<file path="src/rtl/mem_buffer_requester_if.sv">
// Handshake bundle between the buffer source, the requester and the memory request port.
// The slave modport is the requester side; master is the source/sink side.
interface mem_buffer_requester_if #(
    parameter int unsigned VADDR_BITS      = 48,
    parameter int unsigned SIZE_BITS       = 28,
    parameter int unsigned CHUNK_BYTES     = 4096,
    parameter int unsigned MAX_OUTSTANDING = 8
);
    localparam int unsigned LEN_W = $clog2(CHUNK_BYTES) + 1;
    localparam int unsigned OUT_W = $clog2(MAX_OUTSTANDING + 1);

    logic                  buf_valid;
    logic                  buf_ready;
    logic [VADDR_BITS-1:0] buf_vaddr;
    logic [SIZE_BITS-1:0]  buf_size;

    logic                  req_valid;
    logic                  req_ready;
    logic [VADDR_BITS-1:0] req_vaddr;
    logic [LEN_W-1:0]      req_len;
    logic                  req_last;

    logic                  cpl_valid;
    logic                  done;
    logic [OUT_W-1:0]      outstanding;
    logic                  cpl_error;

    modport master (
        output buf_valid, buf_vaddr, buf_size, req_ready, cpl_valid,
        input  buf_ready, req_valid, req_vaddr, req_len, req_last, done, outstanding, cpl_error
    );

    modport slave (
        input  buf_valid, buf_vaddr, buf_size, req_ready, cpl_valid,
        output buf_ready, req_valid, req_vaddr, req_len, req_last, done, outstanding, cpl_error
    );
endinterface

</file>
<file path="src/rtl/mem_buffer_requester.sv">
// Splits one buffer descriptor into chunk-bounded memory requests and tracks their completions.
// Defining MEM_REQUESTER_STATS_EN adds saturating stat_reqs / stat_stalls counters.
module mem_buffer_requester #(
    parameter int unsigned VADDR_BITS      = 48,
    parameter int unsigned SIZE_BITS       = 28,
    parameter int unsigned CHUNK_BYTES     = 4096,
    parameter int unsigned MAX_OUTSTANDING = 8
) (
    input  logic                  clk,
    input  logic                  rst,
    mem_buffer_requester_if.slave bus
`ifdef MEM_REQUESTER_STATS_EN
    ,
    output logic [31:0]           stat_reqs,
    output logic [31:0]           stat_stalls
`endif
);
    localparam int unsigned LEN_W = $clog2(CHUNK_BYTES) + 1;
    localparam int unsigned OUT_W = $clog2(MAX_OUTSTANDING + 1);
    localparam int unsigned CMP_W = (SIZE_BITS > LEN_W) ? SIZE_BITS : LEN_W;

    typedef enum logic [1:0] {StIdle, StIssue, StDrain} state_e;

    state_e                state_q, state_d;
    logic [VADDR_BITS-1:0] addr_q, addr_d;
    logic [SIZE_BITS-1:0]  rem_q, rem_d;
    logic [OUT_W-1:0]      outstanding_q, outstanding_d;
    logic                  cpl_error_q, cpl_error_d;

    logic [LEN_W-1:0]      room;
    logic [CMP_W-1:0]      len_w;
    logic                  req_valid;
    logic                  req_last;
    logic                  req_hs;
    logic                  cpl_ok;
    logic                  buf_ready;
    logic                  done;
    logic                  at_limit;

    // Bytes left before the next chunk boundary, then clipped to what remains of the buffer.
    always_comb begin
        room     = LEN_W'(CHUNK_BYTES) - LEN_W'(addr_q & VADDR_BITS'(CHUNK_BYTES - 1));
        len_w    = (CMP_W'(rem_q) < CMP_W'(room)) ? CMP_W'(rem_q) : CMP_W'(room);
        at_limit = (outstanding_q >= OUT_W'(MAX_OUTSTANDING));
        req_valid = (state_q == StIssue) && !at_limit;
        req_last  = (state_q == StIssue) && (len_w == CMP_W'(rem_q));
        req_hs    = req_valid && bus.req_ready;
        cpl_ok    = bus.cpl_valid && (outstanding_q != '0);
    end

    always_comb begin
        state_d   = state_q;
        addr_d    = addr_q;
        rem_d     = rem_q;
        buf_ready = 1'b0;
        done      = 1'b0;
        unique case (state_q)
            StIdle: buf_ready = 1'b1;
            StIssue: begin
                if (req_hs) begin
                    addr_d = addr_q + VADDR_BITS'(len_w);
                    rem_d  = rem_q - SIZE_BITS'(len_w);
                    if (req_last) state_d = StDrain;
                end
            end
            StDrain: begin
                // A completion landing this cycle would be spurious; hold done until it clears.
                if (outstanding_q == '0 && !bus.cpl_valid) begin
                    done      = 1'b1;
                    buf_ready = 1'b1;
                    state_d   = StIdle;
                end
            end
            default: state_d = StIdle;
        endcase
        if (buf_ready && bus.buf_valid) begin
            addr_d  = bus.buf_vaddr;
            rem_d   = bus.buf_size;
            state_d = (bus.buf_size == '0) ? StDrain : StIssue;
        end
    end

    always_comb begin
        outstanding_d = outstanding_q;
        case ({req_hs, cpl_ok})
            2'b10:   outstanding_d = outstanding_q + OUT_W'(1);
            2'b01:   outstanding_d = outstanding_q - OUT_W'(1);
            default: outstanding_d = outstanding_q;
        endcase
        cpl_error_d = cpl_error_q | (bus.cpl_valid && (outstanding_q == '0));
    end

    always_ff @(posedge clk) begin
        if (rst) begin
            state_q       <= StIdle;
            addr_q        <= '0;
            rem_q         <= '0;
            outstanding_q <= '0;
            cpl_error_q   <= 1'b0;
        end else begin
            state_q       <= state_d;
            addr_q        <= addr_d;
            rem_q         <= rem_d;
            outstanding_q <= outstanding_d;
            cpl_error_q   <= cpl_error_d;
        end
    end

    assign bus.buf_ready   = buf_ready;
    assign bus.req_valid   = req_valid;
    assign bus.req_vaddr   = addr_q;
    assign bus.req_len     = LEN_W'(len_w);
    assign bus.req_last    = req_last;
    assign bus.done        = done;
    assign bus.outstanding = outstanding_q;
    assign bus.cpl_error   = cpl_error_q;

`ifdef MEM_REQUESTER_STATS_EN
    logic [31:0] stat_reqs_q;
    logic [31:0] stat_stalls_q;

    always_ff @(posedge clk) begin
        if (rst) begin
            stat_reqs_q   <= '0;
            stat_stalls_q <= '0;
        end else begin
            if (req_hs && stat_reqs_q != '1) stat_reqs_q <= stat_reqs_q + 32'd1;
            if ((state_q == StIssue) && at_limit && stat_stalls_q != '1) begin
                stat_stalls_q <= stat_stalls_q + 32'd1;
            end
        end
    end

    assign stat_reqs   = stat_reqs_q;
    assign stat_stalls = stat_stalls_q;
`endif
endmodule

</file>
<file path="src/flat_wrapper.sv">
// flat-port wrapper written by rule: the top's interface ports become plain ports
module mem_buffer_requester_flat 
#(
    parameter int unsigned VADDR_BITS      = 48,
    parameter int unsigned SIZE_BITS       = 28,
    parameter int unsigned CHUNK_BYTES     = 4096,
    parameter int unsigned MAX_OUTSTANDING = 8
)
  (clk, rst, bus_buf_valid, bus_buf_vaddr, bus_buf_size, bus_req_ready, bus_cpl_valid, bus_buf_ready, bus_req_valid, bus_req_vaddr, bus_req_len, bus_req_last, bus_done, bus_outstanding, bus_cpl_error);
  mem_buffer_requester_if #(.VADDR_BITS(VADDR_BITS), .SIZE_BITS(SIZE_BITS), .CHUNK_BYTES(CHUNK_BYTES), .MAX_OUTSTANDING(MAX_OUTSTANDING)) bus_i ();
  input  logic clk;
  input  logic rst;
  input wire logic [$bits(bus_i.buf_valid)-1:0] bus_buf_valid;
  input wire logic [$bits(bus_i.buf_vaddr)-1:0] bus_buf_vaddr;
  input wire logic [$bits(bus_i.buf_size)-1:0] bus_buf_size;
  input wire logic [$bits(bus_i.req_ready)-1:0] bus_req_ready;
  input wire logic [$bits(bus_i.cpl_valid)-1:0] bus_cpl_valid;
  output wire logic [$bits(bus_i.buf_ready)-1:0] bus_buf_ready;
  output wire logic [$bits(bus_i.req_valid)-1:0] bus_req_valid;
  output wire logic [$bits(bus_i.req_vaddr)-1:0] bus_req_vaddr;
  output wire logic [$bits(bus_i.req_len)-1:0] bus_req_len;
  output wire logic [$bits(bus_i.req_last)-1:0] bus_req_last;
  output wire logic [$bits(bus_i.done)-1:0] bus_done;
  output wire logic [$bits(bus_i.outstanding)-1:0] bus_outstanding;
  output wire logic [$bits(bus_i.cpl_error)-1:0] bus_cpl_error;
  assign bus_i.buf_valid = bus_buf_valid;
  assign bus_i.buf_vaddr = bus_buf_vaddr;
  assign bus_i.buf_size = bus_buf_size;
  assign bus_i.req_ready = bus_req_ready;
  assign bus_i.cpl_valid = bus_cpl_valid;
  assign bus_buf_ready = bus_i.buf_ready;
  assign bus_req_valid = bus_i.req_valid;
  assign bus_req_vaddr = bus_i.req_vaddr;
  assign bus_req_len = bus_i.req_len;
  assign bus_req_last = bus_i.req_last;
  assign bus_done = bus_i.done;
  assign bus_outstanding = bus_i.outstanding;
  assign bus_cpl_error = bus_i.cpl_error;
  mem_buffer_requester #(.VADDR_BITS(VADDR_BITS), .SIZE_BITS(SIZE_BITS), .CHUNK_BYTES(CHUNK_BYTES), .MAX_OUTSTANDING(MAX_OUTSTANDING)) u_core (.clk(clk), .rst(rst), .bus(bus_i));
endmodule
</file>
<file path="config.mk">
export PLATFORM = asap7
export DESIGN_NAME = mem_buffer_requester_flat
export DESIGN_NICKNAME = d
export VERILOG_FILES = /design/src/rtl/mem_buffer_requester_if.sv /design/src/rtl/mem_buffer_requester.sv /design/src/flat_wrapper.sv
export SDC_FILE = /design/constraint.sdc
export NUM_CORES = 1
export LEC_CHECK = 0
export ABC_AREA = 1
export ABC_CLOCK_PERIOD_IN_PS = 930
export BUFFER_PORTS_ARGS = -buffer_cell BUFx2_ASAP7_75t_R
export CORE_UTILIZATION = 55
export CORNER = TC
export CTS_CLUSTER_SIZE = 12
export DETAILED_ROUTE_END_ITERATION = 10
export PLACE_DENSITY_LB_ADDON = 0.1
export SYNTH_ARGS = -nofsm -noshare
export SYNTH_HDL_FRONTEND = slang
export SYNTH_SLANG_ARGS = --single-unit
export TNS_END_PERCENT = 30
</file>
<file path="constraint.sdc">
# times in ps, capacitances in fF
create_clock -name clk -period 930 [get_ports clk]
set_input_delay 139.5 -clock clk [delete_from_list [all_inputs] [get_ports clk]]
set_output_delay 139.5 -clock clk [all_outputs]
set_load 1 [all_outputs]
</file>
==> metrics.csv, run 1 <==
metric,value,unit
reg2reg setup slack,151,ps
CP Max Fanout,14,
Worst Setup End Kind,primary output,
Critical Path Source,u_core.bus.req_vaddr[1],
CTS H-tree depth,3,
WL final,3590,um
Worst R2R End,u_core.rem_q[19],
post-layout util,0.610,
Synth Register Bits,83,
post-synthesis net count,1324,
CTS max path bufs,2,
Worst Hold End,u_core.rem_q[17],
Reg2Reg Launch Point,u_core.bus.req_vaddr[1],
"Clk Latency, worst-skew pair",69,ps
Slew headroom,0.428,
first drt pass iteration count,4,
worst min path class,register to register,
crit path time final,823,ps
core outline area,247,sq um
CTS Buf Count,9,
Final ANT Viol Nets,0,
# setup viols final,0,
Nets,1441,
Post-Route Setup TNS,0,ps
Routability Congestion,0.628,
"IR drop worst, VDD",3030,uV
vias in the first global route,10565,
IO buf count,150,
vias per inst,7.82,
cell area after layout,151,sq um
initial core utilization,0.558,
Routed WL per cell,2.43,um
Die Y,17.8,um
register area share after synthesis,0.176,
Clock Skew,5.97,ps
grt ovf,0,
Clock Sink Count,83,
"slowest stage delay, CP",84,ps
Post-CTS Hold Buffers,0,
YS warnings,1,
RSZ-0062 raised after global routing,no,
hold_ws,70.7,ps
Crit-path slowest cell,DFFHQNx1,
full die area,318,sq um
CP cell instances,"NAND2x2, NOR2x2, NAND3x2, XOR2x2, INVx2, NAND2x2, NAND2x2, INVx2, NAND2x1, NOR2x1, NAND2x1, AOI21x1, BUFx3, NOR2x1, AO21x1, NAND2x1, OR3x1, NOR2x1, BUFx2",
crit-path leading delay family,simple AND/OR/NAND/NOR gates,
fraction of layout cells with a size suffix above 1,0.278,
clk slew on worst S/H paths,31,ps
crit path DAT,683,ps
Tightest Pin Transition,183,ps
Cells on Worst Hold Path,2,
Post-route DRC,0,
Buf/Inv on CP,4,
DP Cell Count,1462,
outcome,"finished, final reports clean",
setup ws final,107,ps
GRT Util Overall,0.134,
pwr dens,6600,mW/mm^2
Antenna diodes,0,
Crit Path Class,register to primary output,
Clock Root Buffer,BUFx4,
Power Total,0.994,mW
detailed placer's ending HPWL,2860,um
via count,11561,
startpoint types,register,
Worst Reg-to-Reg Cells,24,
Layout area overhead,9.20,%
Crit path required time,791,ps
max-capacitance violation count,0,
largest net degree at the start of global routing,71,
DR iter-0 viols,157,
first-pass GRT wire length,5520,um
setup bufs post-CTS,0,
Die Wd,17.8,um
"Cell Count, Final, Fillers Out",1478,
Leak,125,nW
post-CTS sizing,0,
worst hold start,u_core.rem_q[17],
Mean Syn Cell Area,0.111,sq um
CTS tree,done,
Post-Synthesis Cells,1240,
final period utilization,0.885,
I/O pin count,151,
final slew viol count,0,
DP Area,148,sq um
count of cell types in the netlist,40,
Rows,58,
Netlist Area Pre-Place,138,sq um
Max Clock Freq,1220,MHz
Hold Fails Final Rpt,0,
Place WS,167,ps
[how the worst max path moves through the flow]
stage / to / slack (ps) / depth (start not counted)
floorplan: bus_req_last / 250 / 18
global route: bus_req_last / 81 / 19
global placement: u_core.bus.req_vaddr[38] / 179 / 27
CTS: bus_req_last / 107 / 19
finish: bus_req_last / 107 / 19
detailed placement: u_core.rem_q[19] / 167 / 24
[metal layers]
metal	track usage	routed length [um]
M6	0	0
M3	0.266	1680
M5	0.0261	86
M7	0	0
M2	0.333	1410
M4	0.0287	411
[registers in the layout, summed over array words and instances (netlist names)]
register / count
u_core.bus.cpl_error: 1
u_core.bus.req_vaddr: 48
u_core.state_q: 2
u_core.rem_q: 28
u_core.bus.outstanding: 4
[tightest hold or removal path, delay by kind of cell (launching register included)]
family         cells  cell delay, ps
flip-flops         1              58
AO/OA/AOI/OAI      2              31
[area by class of cell]
cell class,count,area [sq um]
multi-input combinational,911,100
clock inverter,3,0.292
inverter,192,8.63
fill,1473,96.4
tap,116,3.38
clock buffer,13,1.79
timing repair buffer,160,11.9
sequential,83,24.2
[logic make-up (layout without fill, tap and decap cells)]
| kind of cell | Yosys count | count (layout) | share of synthesized area |
|---|---|---|---|
| adder cells (fa/ha/maj) | 5 | 5 | 0.00635 |
| AND/OR/NAND/NOR | 452 | 452 | 0.333 |
| XOR/XNOR | 32 | 32 | 0.0375 |
| flip-flops | 83 | 83 | 0.176 |
| buffers and inverters | 246 | 368 | 0.0964 |
| AO/OA/AOI/OAI | 422 | 422 | 0.351 |
[cell usage after synthesis, drive strengths merged]
cell,count,area [sq um]
AND2,66,5.77
AND3,43,3.76
AND4,13,1.33
AND5,14,1.63
AO21,44,3.85
AO22,1,0.131
AO32,24,2.80
AOI21,152,17.7
AOI22,35,5.10
AOI221,1,0.204
BUF,54,4.67
DFFHQN,83,24.2
FA,3,0.612
INV,192,8.62
MAJ,2,0.262
NAND2,138,13.2
NAND3,25,4.27
NOR2,101,9.36
NOR3,23,3.82
OA21,49,5.00
OA211,4,0.467
OAI21,112,13.1
OR2,4,0.350
OR3,14,1.22
OR4,5,0.510
OR5,6,0.700
XNOR2,1,0.160
XOR2,31,5.02
[placed cells by master (no fill, tap or decap), types with 28 or more instances in the layout]
cell and n:
OAI21x1 112, AO21x1 44, OA21x2 49, AOI22x1 35
BUFx2 150, AND3x1 43, AOI21x1 152, DFFHQNx1 83
XOR2x2 28, NOR2x1 92, INVx1 176, NAND2x1 118
AND2x2 66
[where the power goes]
part	leakage [nW]	switching (mW)	internal (mW)
registers	18.6	0.0280	0.140
logic	103	0.476	0.268
clock network	2.73	0.0437	0.0385
No activity file was read; power rests on OpenSTA's default activity.
==> inputs of run 2 (changes only) <==
- ABC_CLOCK_PERIOD_IN_PS: 930 -> 770
- clock period: 930 -> 770 ps (I/O delays scaled with it)
==> run 2 against run 1 <==
  * Die area stayed put
  * Non-clock buffer count is 5 higher
  * Combinational power is 22% higher
  * Setup slack worse by 81 ps
  * Routed wire length is 1.6% higher
  * Cell area is 0.84% higher
  * Utilization is 0.51 points higher
  * Clock-buffer cell count stayed put
  * Sequential cell count stayed put
  * Critical path type unchanged
  * Largest power group unchanged
==> metrics.csv, run 2 (same netlist as run 1, synthesis figures left out) <==
metric,value,unit,change
outcome,"finished, final reports clean",,
CTS H-tree depth,3,,unchanged
Post-CTS Hold Buffers,0,,unchanged
clk slew on worst S/H paths,32,ps,about the same
"IR drop worst, VDD",3790,uV,+25%
max reg flops,48,,unchanged
Rows,58,,unchanged
Routed WL per cell,2.46,um,+1.3%
vias in the first global route,10565,,unchanged
core outline area,247,sq um,unchanged
post-layout util,0.615,,+0.00514
Post-route DRC,0,,unchanged
IO buf count,150,,unchanged
max-capacitance violation count,0,,unchanged
pwr dens,8020,mW/mm^2,+21%
Sequential Area,24.2,sq um,unchanged
# setup viols final,0,,unchanged
detailed placer's ending HPWL,2870,um,+0.36%
first drt pass iteration count,6,,+2
"commonest non-fill, non-tap cell in the layout",INVx1,,
Die Y,17.8,um,unchanged
Hold Fails Final Rpt,0,,unchanged
Layout area overhead,10.1,%,
DR WL M3,1730,um,+3.2%
grt ovf,0,,unchanged
via count,11567,,+0.052%
CTS tree,done,,
fraction of layout cells with a size suffix above 1,0.280,,+0.00264
crit path DAT,629,ps,-55 ps
Clock Sink Count,83,,unchanged
Cells on Worst Hold Path,3,,+1
vias per inst,7.80,,-0.29%
Worst Setup End Kind,primary output,,
Leak,126,nW,+1.3%
Clock Skew,5.53,ps,-0.444 ps
Nets,1446,,+0.35%
worst min path class,primary input to register,,
most frequent cells in the layout,"INVx1, AOI21x1, BUFx2",,
Crit Path Class,register to primary output,,
full die area,318,sq um,unchanged
"Clk Latency, worst-skew pair",69,ps,about the same
CTS max path bufs,2,,unchanged
RSZ-0062 raised after global routing,no,,
routed length on M2,1370,um,-3.1%
I/O pin count,151,,unchanged
Worst Reg-to-Reg Cells,25,,+4.2%
WL final,3650,um,+1.6%
GRT Util Overall,0.137,,+0.00257
Tightest Pin Transition,233,ps,+49.7 ps
CTS Buf Count,9,,unchanged
startpoint types,register,,
DR iter-0 viols,208,,+32%
Post-Route Setup TNS,0,ps,unchanged
Clock Root Buffer,BUFx4,,
CP Max Fanout,12,,-2
Antenna diodes,0,,unchanged
post-CTS sizing,0,,unchanged
Max Clock Freq,1340,MHz,
footprint of the multi-input gates,100,sq um,unchanged
crit path time final,744,ps,
Die Wd,17.8,um,unchanged
# fillers,1474,,+0.068%
Final ANT Viol Nets,0,,unchanged
M4 wire len,465,um,+13%
final period utilization,0.966,,
first-pass GRT wire length,5610,um,+1.6%
initial core utilization,0.558,,unchanged
setup bufs post-CTS,0,,unchanged
Crit path required time,655,ps,-136 ps
Slew headroom,0.273,,-0.155
Routability Congestion,0.607,,-3.2%
final slew viol count,0,,unchanged
largest net degree at the start of global routing,71,,unchanged
run 2: layout make-up:
| type | instances | share of cell area |
|---|---|---|
| multi-input cells | 911 | 0.661 |
| flip-flops and latches | 83 | 0.159 |
| repair buffers | 165 | 0.0814 |
| inverters | 192 | 0.0569 |
| well taps | 116 | 0.0223 |
| clock buffers | 13 | 0.0139 |
| clock inverters | 3 | 0.00490 |
run 2: power breakdown:
group	internal [mW]	total (mW)	switching (mW)
sequential	0.169	0.201	0.0320
clock	0.0575	0.112	0.0550
combinational	0.326	0.904	0.577
total	0.553	1.22	0.664
run 2: final timing paths:
kind,from,slack (ps),end
setup / recovery,u_core.bus.req_vaddr[0],26,bus_req_last
hold / removal,bus_buf_vaddr[38],67,u_core.bus.req_vaddr[38]
setup reg to reg,u_core.bus.req_vaddr[0],31,u_core.bus.req_vaddr[44]
hold reg to reg,u_core.rem_q[17],69,u_core.rem_q[17]
run 2: worst max-delay path, stage by stage (launching register included):
cell and delay, ps:
DFFHQNx1 76, NAND2x2 34, NOR2x2 36, NAND3x2 35, NOR3x2 31, NAND2x2 31
AND2x2 33, INVx1 15, AND2x2 48, INVx1 31, NOR2x1 21, BUFx3 33
AO21x1 34, NAND2x1 22, OR3x1 33, NOR2x1 14, BUFx2 21
run 2: layer usage:
| layer | part of all wire | vias to the layer above | global-route usage |
|---|---|---|---|
| M5 | 0.022 | 0 | 0.0256 |
| M1 | - | 4422 | - |
| M2 | 0.38 | 6251 | 0.335 |
| M7 | 0 | - | 0 |
| M6 | 0 | 0 | 0 |
| M4 | 0.13 | 89 | 0.0337 |
| M3 | 0.48 | 805 | 0.272 |
run 2: metrics by stage:
stage / setup slack (ps) / hold WS [ps] / power [mW] / area, sq um / std cells
after global routing: 1.73 / 63.2 / 1.26 / 152 / 1483
after detailed placement: 49.8 / 70.1 / 1.11 / 149 / 1467
after floorplan: 89.8 / 67.1 / 0.985 / 138 / 1240
after global placement: 55.4 / 69.5 / 1.10 / 149 / 1467
after CTS: 31.3 / 64.5 / 1.22 / 152 / 1483
final: 25.9 / 66.5 / 1.22 / 152 / 1483
==> inputs of run 3 (changes only) <==
- ABC_CLOCK_PERIOD_IN_PS: 770 -> 735
- clock period: 770 -> 735 ps (I/O delays scaled with it)
==> run 3 against run 2 <==
  * First-iteration DRC count decreased by 24%
  * Register-to-register slack improved by 4 ps
  * Global-route usage about the same
  * Critical path depth increased by 4
  * Sequential power rose by 4%
  * Cell area increased by 0.45%
  * Non-clock buffer count increased by 16
  * Die area stayed put
  * Critical path type unchanged
  * Clock-buffer cell count is the same
==> metrics.csv, run 3 (same netlist as run 1, synthesis figures left out) <==
metric,value,unit,change
sw frac,0.547,,+0.00209
Final ANT Viol Nets,0,,unchanged
final period utilization,0.966,,
clk slew on worst S/H paths,30,ps,-2 ps
final slew viol count,0,,unchanged
CTS max path bufs,2,,unchanged
Leak,128,nW,+1.5%
outcome,"finished, final reports clean",,
Power Total,1.28,mW,+4.8%
CTS Buf Count,9,,unchanged
CTS H-tree depth,3,,unchanged
I/O pin count,151,,unchanged
WL final,3650,um,about the same
RSZ-0062 raised after global routing,no,,
Place WS,32.8,ps,-17.0 ps
CTS tree,done,,
# fillers,1496,,+1.5%
Cells on Worst Hold Path,3,,unchanged
Clock Skew,5.91,ps,+0.385 ps
# setup viols final,0,,unchanged
Hold Fails Final Rpt,0,,unchanged
worst min path class,primary input to register,,
DR iter-0 viols,158,,-24%
Worst Setup End Kind,primary output,,
Crit Path Class,register to primary output,,
fraction of layout cells with a size suffix above 1,0.290,,+0.00977
full die area,318,sq um,unchanged
Worst Reg-to-Reg Cells,25,,unchanged
first drt pass iteration count,4,,-2
grt ovf,0,,unchanged
startpoint types,register,,
Routed WL per cell,2.44,um,-0.99%
crit path DAT,600,ps,-29 ps
initial core utilization,0.558,,unchanged
Die Wd,17.8,um,unchanged
"commonest non-fill, non-tap cell in the layout",INVx1,,
crit path time final,710,ps,
Slew headroom,0.310,,+0.0369
post-layout util,0.618,,+0.00277
Switching Power,0.699,mW,+5.2%
Clock Root Buffer,BUFx4,,
GRT Util Overall,0.137,,about the same
Worst R2R End,u_core.bus.req_vaddr[25],,
P_int,0.577,mW,+4.4%
Crit path required time,625,ps,-30 ps
Nets,1462,,+1.1%
Reg power frac,0.164,,about the same
Post-CTS Hold Buffers,0,,unchanged
CP Max Fanout,6,,-6
via count,11782,,+1.9%
vias per inst,7.86,,+0.77%
"Clk Latency, worst-skew pair",69,ps,about the same
IO buf count,150,,unchanged
most frequent cells in the layout,"INVx1, AOI21x1, BUFx2",,
Rows,58,,unchanged
Clock power frac,0.080,,-0.012
Routability Congestion,0.620,,+2.1%
largest net degree at the start of global routing,71,,unchanged
Tightest Pin Transition,221,ps,-11.8 ps
setup ws final,25.2,ps,-0.664 ps
max-capacitance violation count,0,,unchanged
first-pass GRT wire length,5590,um,-0.30%
Max Clock Freq,1410,MHz,
Reg2Reg Launch Point,u_core.bus.req_vaddr[2],,
vias in the first global route,10542,,-0.22%
DP Area,150,sq um,+0.39%
Comb pwr share,0.756,,+0.014
detailed placer's ending HPWL,2880,um,+0.37%
worst hold start,bus_buf_vaddr[38],,
reg2reg setup slack,36,ps,+4 ps
max reg flops,48,,unchanged
"IR drop worst, VDD",3900,uV,+2.9%
Post-Route Setup TNS,0,ps,unchanged
Layout area overhead,10.6,%,
cell area after layout,152,sq um,+0.45%
Antenna diodes,0,,unchanged
Post-route DRC,0,,unchanged
core outline area,247,sq um,unchanged
Clock Sink Count,83,,unchanged
Die Y,17.8,um,unchanged
pwr dens,8370,mW/mm^2,+4.4%
Worst Hold End,u_core.bus.req_vaddr[38],,
-- run 3: cell count changes in the layout (fill, tap and decap cells not counted), sizes merged --
cell,previous run,this run
BUF,178,194
CKINVDC,2,0
INV,193,195
-- run 3: how the worst max path moves through the flow --
| stage | endpoint | slack (ps) | from |
|---|---|---|---|
| after global routing | bus_req_last | 2 | u_core.bus.req_vaddr[2] |
| final | bus_req_last | 25 | u_core.bus.req_vaddr[2] |
| after floorplan | u_core.bus.req_vaddr[38] | 55 | u_core.bus.req_vaddr[1] |
| after global placement | u_core.bus.req_vaddr[44] | 38 | u_core.bus.req_vaddr[0] |
| after detailed placement | u_core.bus.req_vaddr[33] | 33 | u_core.bus.req_vaddr[0] |
| after CTS | bus_req_last | 7 | u_core.bus.req_vaddr[2] |
-- run 3: critical path, cell delays in order (launching register included) --
cell,delay [ps]
DFFHQNx2,76
NAND2x2,22
NOR2x2,27
NAND3x2,34
XOR2x2,40
INVx2,16
NAND2x2,13
NAND2x2,19
INVx2,12
NAND2x1,15
NOR2x1,21
NAND2x1,16
AOI21x1,18
BUFx3,29
NOR3x1,18
NOR2x2,18
XOR2x2,31
AO21x1,26
OR3x1,40
NOR2x1,15
BUFx2,21
-- run 3: what timing repair did --
| item | CTS | global route |
|---|---|---|
| setup endpoints to repair | 1 | 1 |
| resized for setup | 0 | 2 |
| setup buffers | 1 | 9 |
| pin swaps | 0 | 5 |
-- run 3: stage by stage --
step / hold WS [ps] / cells
final: 61.2 / 1499
after global routing: 56.9 / 1499
after CTS: 60.3 / 1490
after detailed placement: 69.6 / 1473
after global placement: 69.5 / 1473
after floorplan: 67.1 / 1240
-- run 3: area by class of cell --
cell class / count / area [sq um] / area share
clock inverters: 3 / 0.306 / 0.00201
clock buffers: 13 / 1.75 / 0.0115
well taps: 116 / 3.38 / 0.0222
inverters: 192 / 8.63 / 0.0566
repair buffers: 181 / 13.8 / 0.0906
multi-input cells: 911 / 100 / 0.658
flip-flops and latches: 83 / 24.2 / 0.159
-- run 3: layer usage --
metal | wire [um] | up-vias | global-route usage
M1 | - | 4453 | -
M2 | 1380 | 6490 | 0.337
M3 | 1760 | 762 | 0.273
M4 | 439 | 77 | 0.0312
M5 | 67 | 0 | 0.0239
M6 | 0 | 0 | 0
M7 | 0 | - | 0
-- run 3: power by group through the flow --
stage	logic [mW]	clock network [mW]	registers [mW]
floorplan	0.826	0	0.206
global placement	0.947	0	0.215
detailed placement	0.951	0	0.215
CTS	0.954	0.103	0.209
global route	1.01	0.106	0.211
finish	0.965	0.103	0.209
